===== src/rtl/rw_stream_pkg.sv =====
// Shared types and defaults for the ReWire output packing path.
package rw_stream_pkg;

    localparam int unsigned BYTE_W        = 8;
    localparam int unsigned DEFAULT_DEPTH = 4;

    typedef logic [BYTE_W-1:0]   byte_t;
    typedef logic [2*BYTE_W-1:0] word_t;

    typedef enum logic {
        EMPTY = 1'b0,
        HELD  = 1'b1
    } pack_state_t;

endpackage


===== src/rtl/rw_sync_fifo.sv =====
// First-word-fall-through synchronous FIFO.
// Occupancy is tracked in level, so full/empty never depend on pointer compare.
module rw_sync_fifo #(
    parameter int unsigned WIDTH = 16,
    parameter int unsigned DEPTH = 4
) (
    input  logic                       clk,
    input  logic                       rst,
    input  logic                       clr,
    input  logic                       push,
    input  logic                       pop,
    input  logic [WIDTH-1:0]           wdata,
    output logic [WIDTH-1:0]           rdata,
    output logic                       full,
    output logic                       empty,
    output logic [$clog2(DEPTH):0]     level
);

    localparam int unsigned AW = $clog2(DEPTH);
    localparam int unsigned LW = AW + 1;

    logic [WIDTH-1:0] mem_q [DEPTH];
    logic [WIDTH-1:0] mem_d [DEPTH];
    logic [AW-1:0]    wr_ptr_q, wr_ptr_d;
    logic [AW-1:0]    rd_ptr_q, rd_ptr_d;
    logic [LW-1:0]    level_q, level_d;
    logic             push_ok, pop_ok;

    assign full  = (level_q == LW'(DEPTH));
    assign empty = (level_q == '0);
    assign level = level_q;
    assign rdata = mem_q[rd_ptr_q];

    // A pop on a full FIFO frees the slot for a same-cycle push.
    assign pop_ok  = pop && !empty;
    assign push_ok = push && (!full || pop_ok);

    always_comb begin
        mem_d    = mem_q;
        wr_ptr_d = wr_ptr_q;
        rd_ptr_d = rd_ptr_q;
        level_d  = level_q;
        if (clr) begin
            wr_ptr_d = '0;
            rd_ptr_d = '0;
            level_d  = '0;
        end else begin
            if (push_ok) begin
                mem_d[wr_ptr_q] = wdata;
                wr_ptr_d        = wr_ptr_q + AW'(1);
            end
            if (pop_ok) begin
                rd_ptr_d = rd_ptr_q + AW'(1);
            end
            unique case ({push_ok, pop_ok})
                2'b10:   level_d = level_q + LW'(1);
                2'b01:   level_d = level_q - LW'(1);
                default: level_d = level_q;
            endcase
        end
    end

    always_ff @(posedge clk) begin
        if (!rst) begin
            mem_q    <= '{default: '0};
            wr_ptr_q <= '0;
            rd_ptr_q <= '0;
            level_q  <= '0;
        end else begin
            mem_q    <= mem_d;
            wr_ptr_q <= wr_ptr_d;
            rd_ptr_q <= rd_ptr_d;
            level_q  <= level_d;
        end
    end

endmodule


===== src/rtl/rw_out_packer.sv =====
// Pairs the ReWire byte stream into 16-bit words (first byte low) and queues
// them behind a valid/ready interface with a sticky overflow flag.
module rw_out_packer
    import rw_stream_pkg::*;
#(
    parameter int unsigned DATA_W = BYTE_W,
    parameter int unsigned DEPTH  = DEFAULT_DEPTH
) (
    input  logic                      clk,
    input  logic                      rst,
    input  logic                      flush,
    input  logic                      in_valid,
    input  logic [DATA_W-1:0]         in_data,
    output logic                      out_valid,
    output logic [2*DATA_W-1:0]       out_data,
    input  logic                      out_ready,
    output logic                      overflow,
    output logic [$clog2(DEPTH):0]    level
);

    pack_state_t         state_q, state_d;
    logic [DATA_W-1:0]   held_q, held_d;
    logic                overflow_q, overflow_d;
    logic                word_done;
    logic                fifo_push, fifo_pop;
    logic                fifo_full, fifo_empty;
    logic [2*DATA_W-1:0] word;

    assign word      = {in_data, held_q};
    assign out_valid = !fifo_empty;
    assign overflow  = overflow_q;
    assign fifo_pop  = out_ready && !fifo_empty && !flush;
    assign fifo_push = word_done && (!fifo_full || fifo_pop);

    always_comb begin
        state_d    = state_q;
        held_d     = held_q;
        overflow_d = overflow_q;
        word_done  = 1'b0;
        if (flush) begin
            state_d = EMPTY;
            held_d  = '0;
        end else if (in_valid) begin
            unique case (state_q)
                EMPTY: begin
                    held_d  = in_data;
                    state_d = HELD;
                end
                HELD: begin
                    word_done = 1'b1;
                    state_d   = EMPTY;
                    if (fifo_full && !fifo_pop) begin
                        overflow_d = 1'b1;
                    end
                end
                default: state_d = EMPTY;
            endcase
        end
    end

    always_ff @(posedge clk) begin
        if (!rst) begin
            state_q    <= EMPTY;
            held_q     <= '0;
            overflow_q <= 1'b0;
        end else begin
            state_q    <= state_d;
            held_q     <= held_d;
            overflow_q <= overflow_d;
        end
    end

    rw_sync_fifo #(
        .WIDTH (2*DATA_W),
        .DEPTH (DEPTH)
    ) u_fifo (
        .clk   (clk),
        .rst   (rst),
        .clr   (flush),
        .push  (fifo_push),
        .pop   (fifo_pop),
        .wdata (word),
        .rdata (out_data),
        .full  (fifo_full),
        .empty (fifo_empty),
        .level (level)
    );

endmodule


===== config.mk =====
export PLATFORM = asap7
export DESIGN_NAME = rw_out_packer
export DESIGN_NICKNAME = d
export VERILOG_FILES = /design/src/rtl/rw_stream_pkg.sv /design/src/rtl/rw_sync_fifo.sv /design/src/rtl/rw_out_packer.sv
export SDC_FILE = /design/constraint.sdc
export NUM_CORES = 1
export LEC_CHECK = 0
export ABC_CLOCK_PERIOD_IN_PS = 205
export BUFFER_PORTS_ARGS = -buffer_cell BUFx2_ASAP7_75t_R
export CORE_MARGIN = 0.75
export CORE_UTILIZATION = 40
export CORNER = BC
export DETAILED_ROUTE_END_ITERATION = 8
export GPL_ROUTABILITY_DRIVEN = 1
export PLACE_DENSITY = 0.67
export SYNTH_ARGS = -nofsm -noshare
export SYNTH_HDL_FRONTEND = slang
export SYNTH_SLANG_ARGS = --single-unit

===== constraint.sdc =====
# times in ps, capacitances in fF
create_clock -name clk -period 205 [get_ports clk]
set_input_delay 30.75 -clock clk [delete_from_list [all_inputs] [get_ports clk]]
set_output_delay 30.75 -clock clk [all_outputs]
set_load 1 [all_outputs]

==> results of run 1 <==
-- cell type report --
| type | count | area (µm²) |
|---|---|---|
| Inverter | 86 | 3.82 |
| Multi-Input combinational cell | 276 | 27.9 |
| Tap cell | 88 | 2.57 |
| Clock buffer | 14 | 1.44 |
| Timing Repair Buffer | 54 | 4.68 |
| Clock inverter | 2 | 0.146 |
| Fill cell | 754 | 80.2 |
| Sequential cell | 81 | 23.6 |
-- kinds of logic after synthesis --
logic type	Yosys count	share of synthesized area
AOI/OAI and AO/OA	138	0.258
xor gates and xnor gates	1	0.00270
buffers and inverters	126	0.133
DFF	81	0.398
and+or+nand+nor	137	0.209
-- critical path: cells and delay by family, from the launching register on --
kind	cells	cell delay [ps]
buffers and inverters	2	39
flip-flops	1	50
AND/OR/NAND/NOR	1	8
AO/OA/AOI/OAI	2	45
-- power groups by stage --
stage          Clock (µW)  Combinational [µW]  Sequential (µW)
3_5_place_dp            0                60.7              625
5_1_grt               390                63.9              602
3_3_place_gp            0                60.1              625
4_1_cts               372                60.8              603
2_1_floorplan           0                44.2              625
6_report              369                61.3              603
-- per-stage QoR --
stage / cell area, µm² / setup TNS, ps / std cells / hold slack (ps)
after global routing: 64.2 / -448 / 601 / 8.42
after floorplan: 59.4 / 0 / 483 / 38.1
after global placement: 62.1 / 0 / 582 / 40.0
after CTS: 63.8 / -259 / 598 / 9.09
after detailed placement: 62.1 / 0 / 582 / 40.4
final: 64.2 / -367 / 601 / 9.41
-- cells in the final DEF, fill, tap and decap left out, drive strengths merged, types with 2 or more instances in the layout --
cell	instances
INV	88
DFFHQN	81
OAI21	3
AO21	34
BUF	68
AOI21	2
AND2	6
OR5	5
OA21	4
AND3	4
OR3	68
NAND2	19
OR2	9
OA211	91
NOR2	21
OR4	4
-- per-layer routing --
layer  vias to the layer above  part of all wire  GRT usage
M7                           -                 0          0
M6                           0            0.0025          0
M5                           2             0.021     0.0256
M4                          35             0.095     0.0157
M3                         272              0.49      0.158
M2                        2371              0.39      0.184
M1                        1708                 -          -
-- flip-flops by register name (all words and copies together), names as in the netlist --
register and count:
u_fifo.mem_q 64, held_q 8, u_fifo.level 3, u_fifo.rd_ptr_q 2
u_fifo.wr_ptr_q 2, overflow 1, state_q 1
-- timing repair --
action / CTS / global route
gates cloned: 0 / 2
hold buffers: 0 / 0
setup buffers: 0 / 1
setup endpoints to repair: 16 / 16
resized for setup: 3 / 1
pin swaps: 0 / 1
-- how the worst max path moves through the flow --
stage | from | endpoint | depth (start not counted)
after floorplan | u_fifo.level[2] | u_fifo.mem_q[32] | 7
after global placement | in_valid | u_fifo.mem_q[26] | 5
after detailed placement | in_valid | u_fifo.mem_q[27] | 5
after CTS | u_fifo.rd_ptr_q[0] | out_data[14] | 5
after global routing | u_fifo.rd_ptr_q[0] | out_data[7] | 6
final | u_fifo.rd_ptr_q[0] | out_data[3] | 5
==> run_results.csv, run 1 <==
group,metric,value,unit
routing,wirelength,1.22,mm
clocking,numCtsBuffers,9,
routing,wl_m4,116,µm
hold_path,hp-start,"in_valid",
worst_setup_path,cp.arrival,201,ps
power,combinationalPowerShare,0.059,
worst_setup_path,critPathSlowestCell,"DFFHQNx2",
logic_synthesis,post-synth-top-count-cell,"OA211x2",
layout,fin_nets,521,
worst_setup_path,reg2reg_slack,12,ps
worst_setup_path,cp_max_fo,32,
routing,detailedRoute.firstPassIterationCount,4,
logic_synthesis,ys_ff_latch,81,
clocking,clock_sinks,81,
power,p_leak,0.0456,µW
clocking,tritoncts,"built",
logic_synthesis,syn-num-nets,496,
clocking,clk_latency,48,ps
grt,first_global_vias,3820,
power,intPower,793,µW
logic_synthesis,synthTopCellsByCount,"91 x OA211x2, 84 x INVx1, 81 x DFFHQNx1",
floorplan,initial_core_util,0.412,
flow_run,max_cap_violations,0,
routing,viasPerCell,7.30,
grt,grt-ovfl-total,0,
logic_synthesis,syn_area_per_cell,0.123,µm²
power,power,1030,µW
logic_synthesis,syn_area,59.4,µm²
timing,fin_skew,3.08,ps
clocking,clock_path_buffers,2,
worst_setup_path,r2r.worst_path.cells,4,
worst_setup_path,r2r_end,"u_fifo.mem_q[31]",
power,ir_worst_vdd,4410,µV
timing,fin_crit,231,ps
power,power.share.sequential,0.583,
worst_setup_path,path_class,"reg2out",
hold_path,hold_class,"in2reg",
logic_synthesis,async_flop_share,0,
routing,drc,0,
grt,grt_max_degree,45,
floorplan,die_area,187,µm²
timing,maxSlewViolCount,0,
place,preCtsSetupSlack,8.78,ps
layout,drive_above_1_share,0.368,
layout,utilization,0.444,
logic_synthesis,ys_seq_area_frac,0.398,
layout,antenna_cells,0,
floorplan,fp.dieW,13.7,µm
worst_setup_path,critPathMaxStageDelay,50,ps
timing,worstMarginPinSlew,94.0,ps
clocking,clockRootBuffer,"BUFx4",
logic_synthesis,synthCells,483,
logic_synthesis,synth_cell_types,30,
hold_path,holdPathStages,3,
worst_setup_path,cp-start-kind,"flip-flop",
timing,fin_crit_sh,1.13,
clocking,h-tree-depth,3,
timing,fin_ws,-26.3,ps
floorplan,rows,44,
place,routabilityCongestion,0.537,
worst_setup_path,endpoint_kind,"output pin",
worst_setup_path,worstReg2RegStart,"u_fifo.wr_ptr_q[0]",
worst_setup_path,required,174,ps
routing,wl_m2,473,µm
timing,fmax,4320,MHz
routing,drt_iter0_drc,165,
floorplan,die_h,13.7,µm
floorplan,fp.coreArea,144,µm²
floorplan,num_io_pins,34,
routing,via_count,4388,
timing,setup_viol,16,
routing,route.m3.wl,604,µm
logic_synthesis,yosysWarnings,1,
timing,finalHoldViolCount,0,
logic_synthesis,synth-main-ff-cell,"DFFHQNx1",
clocking,clkTransAtPathRegs,19,ps
worst_setup_path,path_cells,"BUFx10, NAND2x1, OA211x2, AO21x1, BUFx2",
place,dp_hpwl,777,µm
logic_synthesis,synth_area_leader_cell,"DFFHQNx1",
logic_synthesis,synth.area.top_cells,"DFFHQNx1 40%, OA211x2 18%, OR3x1 10%",
power,clock_power_share,0.357,
layout,syn2layout_area_growth,7.98,%
logic_synthesis,yosysTopAreaCellShare,0.398,
power,p_switching,240,µW
hold_path,hold-path-endpoint,"state_q",
power,powerDensity,16100,mW/mm²
grt,grt_pass1_wl,1.89,mm
power,swShare,0.232,
timing,rsz0062_at_grt,"true",
timing,maxSlewHeadroom,0.706,
outcome,outcome,"finished, violations left",
routing,wl_per_cell,2.04,µm
place,io_buffer_count,33,
outcome,violations,"negative setup slack",
routing,ant_nets,0,
grt,grt_use_total,0.0788,
Note: power is estimated with default switching activity, not from simulation.
==> run 2: changes to the inputs <==
- ABC_AREA: unset -> 1
- CTS_BUF_LIST: unset -> BUFx2_ASAP7_75t_R
- SYNTH_HIERARCHICAL: unset -> 1
- SYNTH_MINIMUM_KEEP_SIZE: unset -> 0
==> run_results.csv, run 2 <==
group,metric,value,unit
power,clock_power_share,0.288,
worst_setup_path,r2r_end,"u_fifo/mem_q[60]",
logic_synthesis,yosysWarnings,33,
grt,grt_max_degree,34,
grt,grt_pass1_wl,2.01,mm
routing,detailedRoute.firstPassIterationCount,3,
timing,whs,2.95,ps
worst_setup_path,critPathSlowestCell,"DFFHQNx1",
layout,syn2layout_area_growth,16.7,%
power,p_switching,281,µW
hold_path,hold_class,"in2reg",
timing,finalHoldViolCount,0,
floorplan,initial_core_util,0.407,
routing,drt_iter0_drc,45,
layout,mostFrequentLayoutCells,"81 x DFFHQNx1, 75 x OAI21x1, 65 x AO21x1",
logic_synthesis,synth.area.top_cells,"DFFHQNx1 36%, OAI21x1 13%, NOR2x2 13%",
timing,fin_crit,225,ps
power,powerDensity,13000,mW/mm²
worst_setup_path,path_cells,"NAND2x2, NOR2x1, INVx2, AND3x4, OA21x2, INVx2, AOI21x1, AND2x4, NAND2x2, BUFx6f, AND2x4, NOR2x2",
clocking,clkTransAtPathRegs,29,ps
floorplan,rows,47,
layout,final_area,77.1,µm²
hold_path,hp-start,"in_data[5]",
outcome,violations,"negative setup slack",
timing,worstMarginPinSlew,73.1,ps
grt,grt-ovfl-total,0,
clocking,tritoncts,"built",
power,swShare,0.281,
routing,via_count,4168,
routing,wl_per_cell,1.86,µm
floorplan,die_area,206,µm²
place,dp_hpwl,819,µm
clocking,clockRootBuffer,"BUFx2",
layout,largest_reg_flops,64,
layout,antenna_cells,0,
layout,drive_above_1_share,0.450,
power,combinationalPowerShare,0.113,
logic_synthesis,ys_ff_latch,81,
logic_synthesis,syn_area,66.1,µm²
grt,first_global_vias,4139,
floorplan,die_h,14.4,µm
worst_setup_path,worstReg2RegStart,"u_fifo/level[0]",
place,routabilityCongestion,0.520,
worst_setup_path,cp_max_fo,7,
worst_setup_path,endpoint_kind,"flip-flop",
clocking,clk_latency,49,ps
timing,maxSlewViolCount,0,
clocking,clock_sinks,81,
power,intPower,721,µW
hold_path,holdPathStages,3,
routing,drc,0,
logic_synthesis,synthTopCellsByCount,"81 x DFFHQNx1, 75 x OAI21x1, 65 x AO21x1",
logic_synthesis,async_flop_share,0,
worst_setup_path,cp.buffers_inverters,3,
timing,fmax,4450,MHz
timing,fin_ws,-19.6,ps
routing,viasPerCell,6.35,
floorplan,fp.dieW,14.4,µm
logic_synthesis,synthCells,487,
routing,wirelength,1.22,mm
grt,grt_use_total,0.0764,
timing,rsz0062_at_grt,"true",
power,power.share.sequential,0.598,
logic_synthesis,synth_area_leader_cell,"DFFHQNx1",
timing,finalSetupTns,-1247,ps
worst_setup_path,critPathMaxStageDelay,47,ps
logic_synthesis,ys_seq_area_frac,0.358,
logic_synthesis,synth-main-ff-cell,"DFFHQNx1",
worst_setup_path,required,244,ps
clocking,numCtsBuffers,9,
worst_setup_path,path_class,"reg2reg",
place,preCtsSetupSlack,-23.8,ps
floorplan,num_io_pins,34,
place,placed_area,72.8,µm²
logic_synthesis,syn_area_per_cell,0.136,µm²
layout,utilization,0.475,
logic_synthesis,post-synth-top-count-cell,"DFFHQNx1",
timing,setup_viol,80,
worst_setup_path,cp.arrival,263,ps
logic_synthesis,yosysTopAreaCellShare,0.358,
flow_run,max_cap_violations,0,
timing,fin_skew,4.49,ps
outcome,outcome,"finished, violations left",
power,p_leak,0.0564,µW
clocking,h-tree-depth,3,
logic_synthesis,synth_cell_types,23,
clocking,clock_path_buffers,2,
layout,final_common_cell,"DFFHQNx1",
worst_setup_path,r2r.worst_path.cells,12,
place,io_buffer_count,33,
routing,ant_nets,0,
layout,regMostFlops,"u_fifo/mem_q",
floorplan,fp.coreArea,162,µm²
hold_path,hold-path-endpoint,"held_q[5]",
power,ir_worst_vdd,3740,µV
worst_setup_path,reg2reg_slack,-20,ps
logic_synthesis,syn-num-nets,500,
worst_setup_path,cp-start-kind,"flip-flop",
worst_setup_path,critical_path.top_delay_family,"simple AND/OR/NAND/NOR gates",
timing,fin_crit_sh,1.10,
timing,maxSlewHeadroom,0.771,
layout,fin_nets,570,
-- run 2: through the flow --
step	cells	power (µW)
2_1_floorplan	487	712
3_3_place_gp	620	733
3_5_place_dp	620	734
4_1_cts	648	1000
5_1_grt	656	1030
6_report	656	1000
-- run 2: metal layers --
metal | global-route usage | up-vias | routed length, µm
M4 | 0.0220 | 24 | 67
M7 | 0 | - | 0
M2 | 0.177 | 2313 | 526
M6 | 0 | 0 | 0
M1 | - | 1707 | -
M5 | 0.0188 | 0 | 23
M3 | 0.153 | 124 | 604
-- run 2: power by group through the flow --
stage          Sequential (µW)  Combinational [µW]  Clock, µW
2_1_floorplan              624                87.8          0
3_3_place_gp               624                 110          0
3_5_place_dp               624                 110          0
4_1_cts                    600                 111        293
5_1_grt                    600                 118        312
6_report                   600                 114        289
-- run 2: how the worst max path moves through the flow --
stage | startpoint | to | slack [ps] | cells past startpoint
final | u_fifo/level[0] | u_fifo/mem_q[60] | -20 | 12
after global routing | u_fifo/level[0] | u_fifo/mem_q[60] | -28 | 12
after CTS | u_fifo/level[0] | u_fifo/mem_q[28] | -19 | 12
after detailed placement | u_fifo/level[1] | u_fifo/mem_q[28] | -24 | 12
after global placement | u_fifo/level[1] | u_fifo/mem_q[27] | -21 | 12
after floorplan | u_fifo/level[1] | u_fifo/mem_q[16] | -42 | 12
-- run 2: cell families (layout without fill, tap and decap cells) --
family / count (synthesis) / after routing / share of synthesized area
compound gates: 159 / 159 / 0.251
buf+inv: 63 / 138 / 0.0702
flops: 81 / 81 / 0.358
simple gates: 184 / 184 / 0.321
-- run 2: worst reg2reg max path: stages, from the launching register on --
cell and delay, ps:
DFFHQNx1 47, NAND2x2 14, NOR2x1 10, INVx2 8, AND3x4 19, OA21x2 17
INVx2 6, AOI21x1 11, AND2x4 21, NAND2x2 16, BUFx6f 20, AND2x4 20
NOR2x2 6
-- run 2: layout make-up --
type	count	area [µm²]
Tap cell	94	2.74
Fill cell	810	85.3
Clock buffer	12	0.875
Inverter	34	1.57
Sequential cell	81	23.6
Multi-Input combinational cell	343	39.6
Clock inverter	4	0.248
Timing Repair Buffer	88	8.44
-- run 2: what timing repair did --
| item | 4_1_cts | 5_1_grt |
|---|---|---|
| pin swaps | 6 | 15 |
| hold buffers | 0 | 5 |
| gates cloned | 6 | 1 |
| hold endpoints to repair | 0 | 5 |
| setup endpoints to repair | 83 | 84 |
| gates resized for setup | 36 | 13 |
| setup buffers | 6 | 2 |
==> run 3: changes to the inputs <==
--- a/config.mk
+++ b/config.mk
@@ -16,2 +16,3 @@
 export GPL_ROUTABILITY_DRIVEN = 1
+export HOLD_SLACK_MARGIN = 3.0
 export PLACE_DENSITY = 0.67
==> constraint.sdc (replaced) <==
# times in ps, capacitances in fF
create_clock -name clk -period 205 [get_ports clk]
set_input_delay 10.25 -clock clk [delete_from_list [all_inputs] [get_ports clk]]
set_output_delay 10.25 -clock clk [all_outputs]
set_load 1 [all_outputs]
==> run_results.csv, run 3 (synthesis results as in run 2) <==
group,metric,value,unit
outcome,outcome,"finished, violations left",
outcome,violations,"negative setup slack",
floorplan,rows,47,
clocking,clockRootBuffer,"BUFx2",
worst_setup_path,path_class,"reg2reg",
worst_setup_path,cp_max_fo,7,
worst_setup_path,critPathMaxStageDelay,47,ps
layout,fin_nets,602,
flow_run,max_cap_violations,0,
power,powerDensity,12600,mW/mm²
place,preCtsSetupSlack,-23.4,ps
timing,fin_crit,225,ps
layout,final_area,80.2,µm²
timing,maxSlewViolCount,0,
floorplan,die_h,14.4,µm
worst_setup_path,critPathSlowestCell,"DFFHQNx1",
power,intPower,728,µW
routing,detailedRoute.firstPassIterationCount,2,
worst_setup_path,r2r.worst_path.cells,12,
layout,final_cells,688,
routing,wirelength,1.30,mm
clocking,numCtsBuffers,9,
grt,grt_use_total,0.0778,
layout,fill_cells,816,
worst_setup_path,endpoint_kind,"flip-flop",
layout,mostFrequentLayoutCells,"81 x DFFHQNx1, 75 x OAI21x1, 65 x AO21x1",
grt,grt_max_degree,35,
grt,first_global_vias,4152,
power,swShare,0.282,
power,power.share.sequential,0.592,
timing,whs,6.55,ps
layout,largest_reg_flops,64,
floorplan,fp.coreArea,162,µm²
clocking,clkTransAtPathRegs,29,ps
worst_setup_path,cp-start-kind,"flip-flop",
routing,drc,0,
timing,worstMarginPinSlew,68.5,ps
routing,wl_per_cell,1.90,µm
power,clock_power_share,0.286,
hold_path,hold_class,"in2reg",
timing,maxSlewHeadroom,0.786,
floorplan,initial_core_util,0.407,
place,dp_hpwl,814,µm
place,placed_area,72.5,µm²
routing,drt_iter0_drc,65,
routing,viasPerCell,6.29,
timing,setup_viol,70,
power,p_switching,286,µW
power,combinationalPowerShare,0.123,
worst_setup_path,cp.arrival,264,ps
floorplan,fp.dieW,14.4,µm
layout,drive_above_1_share,0.480,
timing,finalHoldViolCount,0,
grt,grt_pass1_wl,2.03,mm
worst_setup_path,path_cells,"NAND2x2, NOR2x1, INVx2, AND3x4, OA21x2, INVx2, AOI21x1, AND2x4, NAND2x2, BUFx6f, AND2x4, NOR2x2",
hold_path,holdPathStages,5,
power,p_leak,0.0597,µW
layout,antenna_cells,0,
floorplan,num_io_pins,34,
timing,fmax,4450,MHz
routing,ant_nets,0,
layout,regMostFlops,"u_fifo/mem_q",
grt,grt-ovfl-total,0,
worst_setup_path,required,245,ps
routing,wl_m2,544,µm
clocking,tritoncts,"built",
place,io_buffer_count,33,
power,ir_worst_vdd,3730,µV
timing,rsz0062_at_grt,"true",
routing,wl_m4,89,µm
clocking,clk_latency,49,ps
floorplan,die_area,206,µm²
place,dp.cells,617,
layout,final_common_cell,"DFFHQNx1",
clocking,h-tree-depth,3,
timing,fin_ws,-19.8,ps
layout,syn2layout_area_growth,21.4,%
clocking,clock_sinks,81,
routing,route.m3.wl,649,µm
place,routabilityCongestion,0.520,
routing,via_count,4326,
timing,fin_crit_sh,1.10,
clocking,clock_path_buffers,2,
timing,finalSetupTns,-1007,ps
timing,fin_skew,4.32,ps
==> run 3: changes by cell type in the layout (fill, tap and decap cells not counted), sizes merged <==
cell | previous run | this run
BUF | 100 | 132
==> run 3: per-stage QoR <==
step,utilization,total power [µW]
6_report,0.494,1010
3_3_place_gp,0.446,733
4_1_cts,0.482,1020
2_1_floorplan,-,712
5_1_grt,0.494,1040
3_5_place_dp,0.446,733
==> run 3: final timing paths <==
check / start / endpoint / slack [ps]
setup / recovery: u_fifo/level[0] / u_fifo/mem_q[52] / -20
hold / removal: flush / held_q[5] / 7
setup reg to reg: u_fifo/level[0] / u_fifo/mem_q[52] / -20
hold reg to reg: overflow / overflow / 38
==> run 3: cell type report <==
cell class | instances | area, µm² | share of cell area
Clock buffer | 12 | 0.875 | 0.0109
Clock inverter | 4 | 0.233 | 0.00291
Inverter | 34 | 1.57 | 0.0196
Multi-Input combinational cell | 343 | 40.1 | 0.500
Sequential cell | 81 | 23.6 | 0.295
Tap cell | 94 | 2.74 | 0.0342
Timing Repair Buffer | 120 | 11.1 | 0.138
==> run 3: metal layers <==
| metal | vias to the layer above | track usage | part of all wire |
|---|---|---|---|
| M4 | 26 | 0.0268 | 0.068 |
| M2 | 2362 | 0.173 | 0.42 |
| M3 | 167 | 0.161 | 0.50 |
| M6 | 0 | 0 | 0 |
| M7 | - | 0 | 0 |
| M5 | 0 | 0.0158 | 0.015 |
| M1 | 1771 | - | - |
==> run 3: worst max-delay path, delay by kind of cell, from the launching register on <==
| kind | cells | cell delay (ps) |
|---|---|---|
| AOI/OAI and AO/OA | 2 | 29 |
| buffers and inverters | 3 | 32 |
| DFF | 1 | 47 |
| and+or+nand+nor | 7 | 102 |
==> run 3: power groups by stage <==
stage | logic, µW | clock network, µW | registers [µW]
after floorplan | 87.8 | 0 | 624
after global placement | 109 | 0 | 624
after detailed placement | 109 | 0 | 624
after CTS | 122 | 293 | 600
after global routing | 129 | 313 | 600
final | 124 | 290 | 600
==> run 3: repair_timing <==
| item | CTS | global route |
|---|---|---|
| cloned | 7 | 3 |
| pin swaps | 6 | 12 |
| endpoints found under the hold margin | 43 | 2 |
| hold buffers | 31 | 3 |
| gates resized for setup | 46 | 27 |
| setup endpoints to repair | 83 | 84 |
| setup buffers | 1 | 10 |
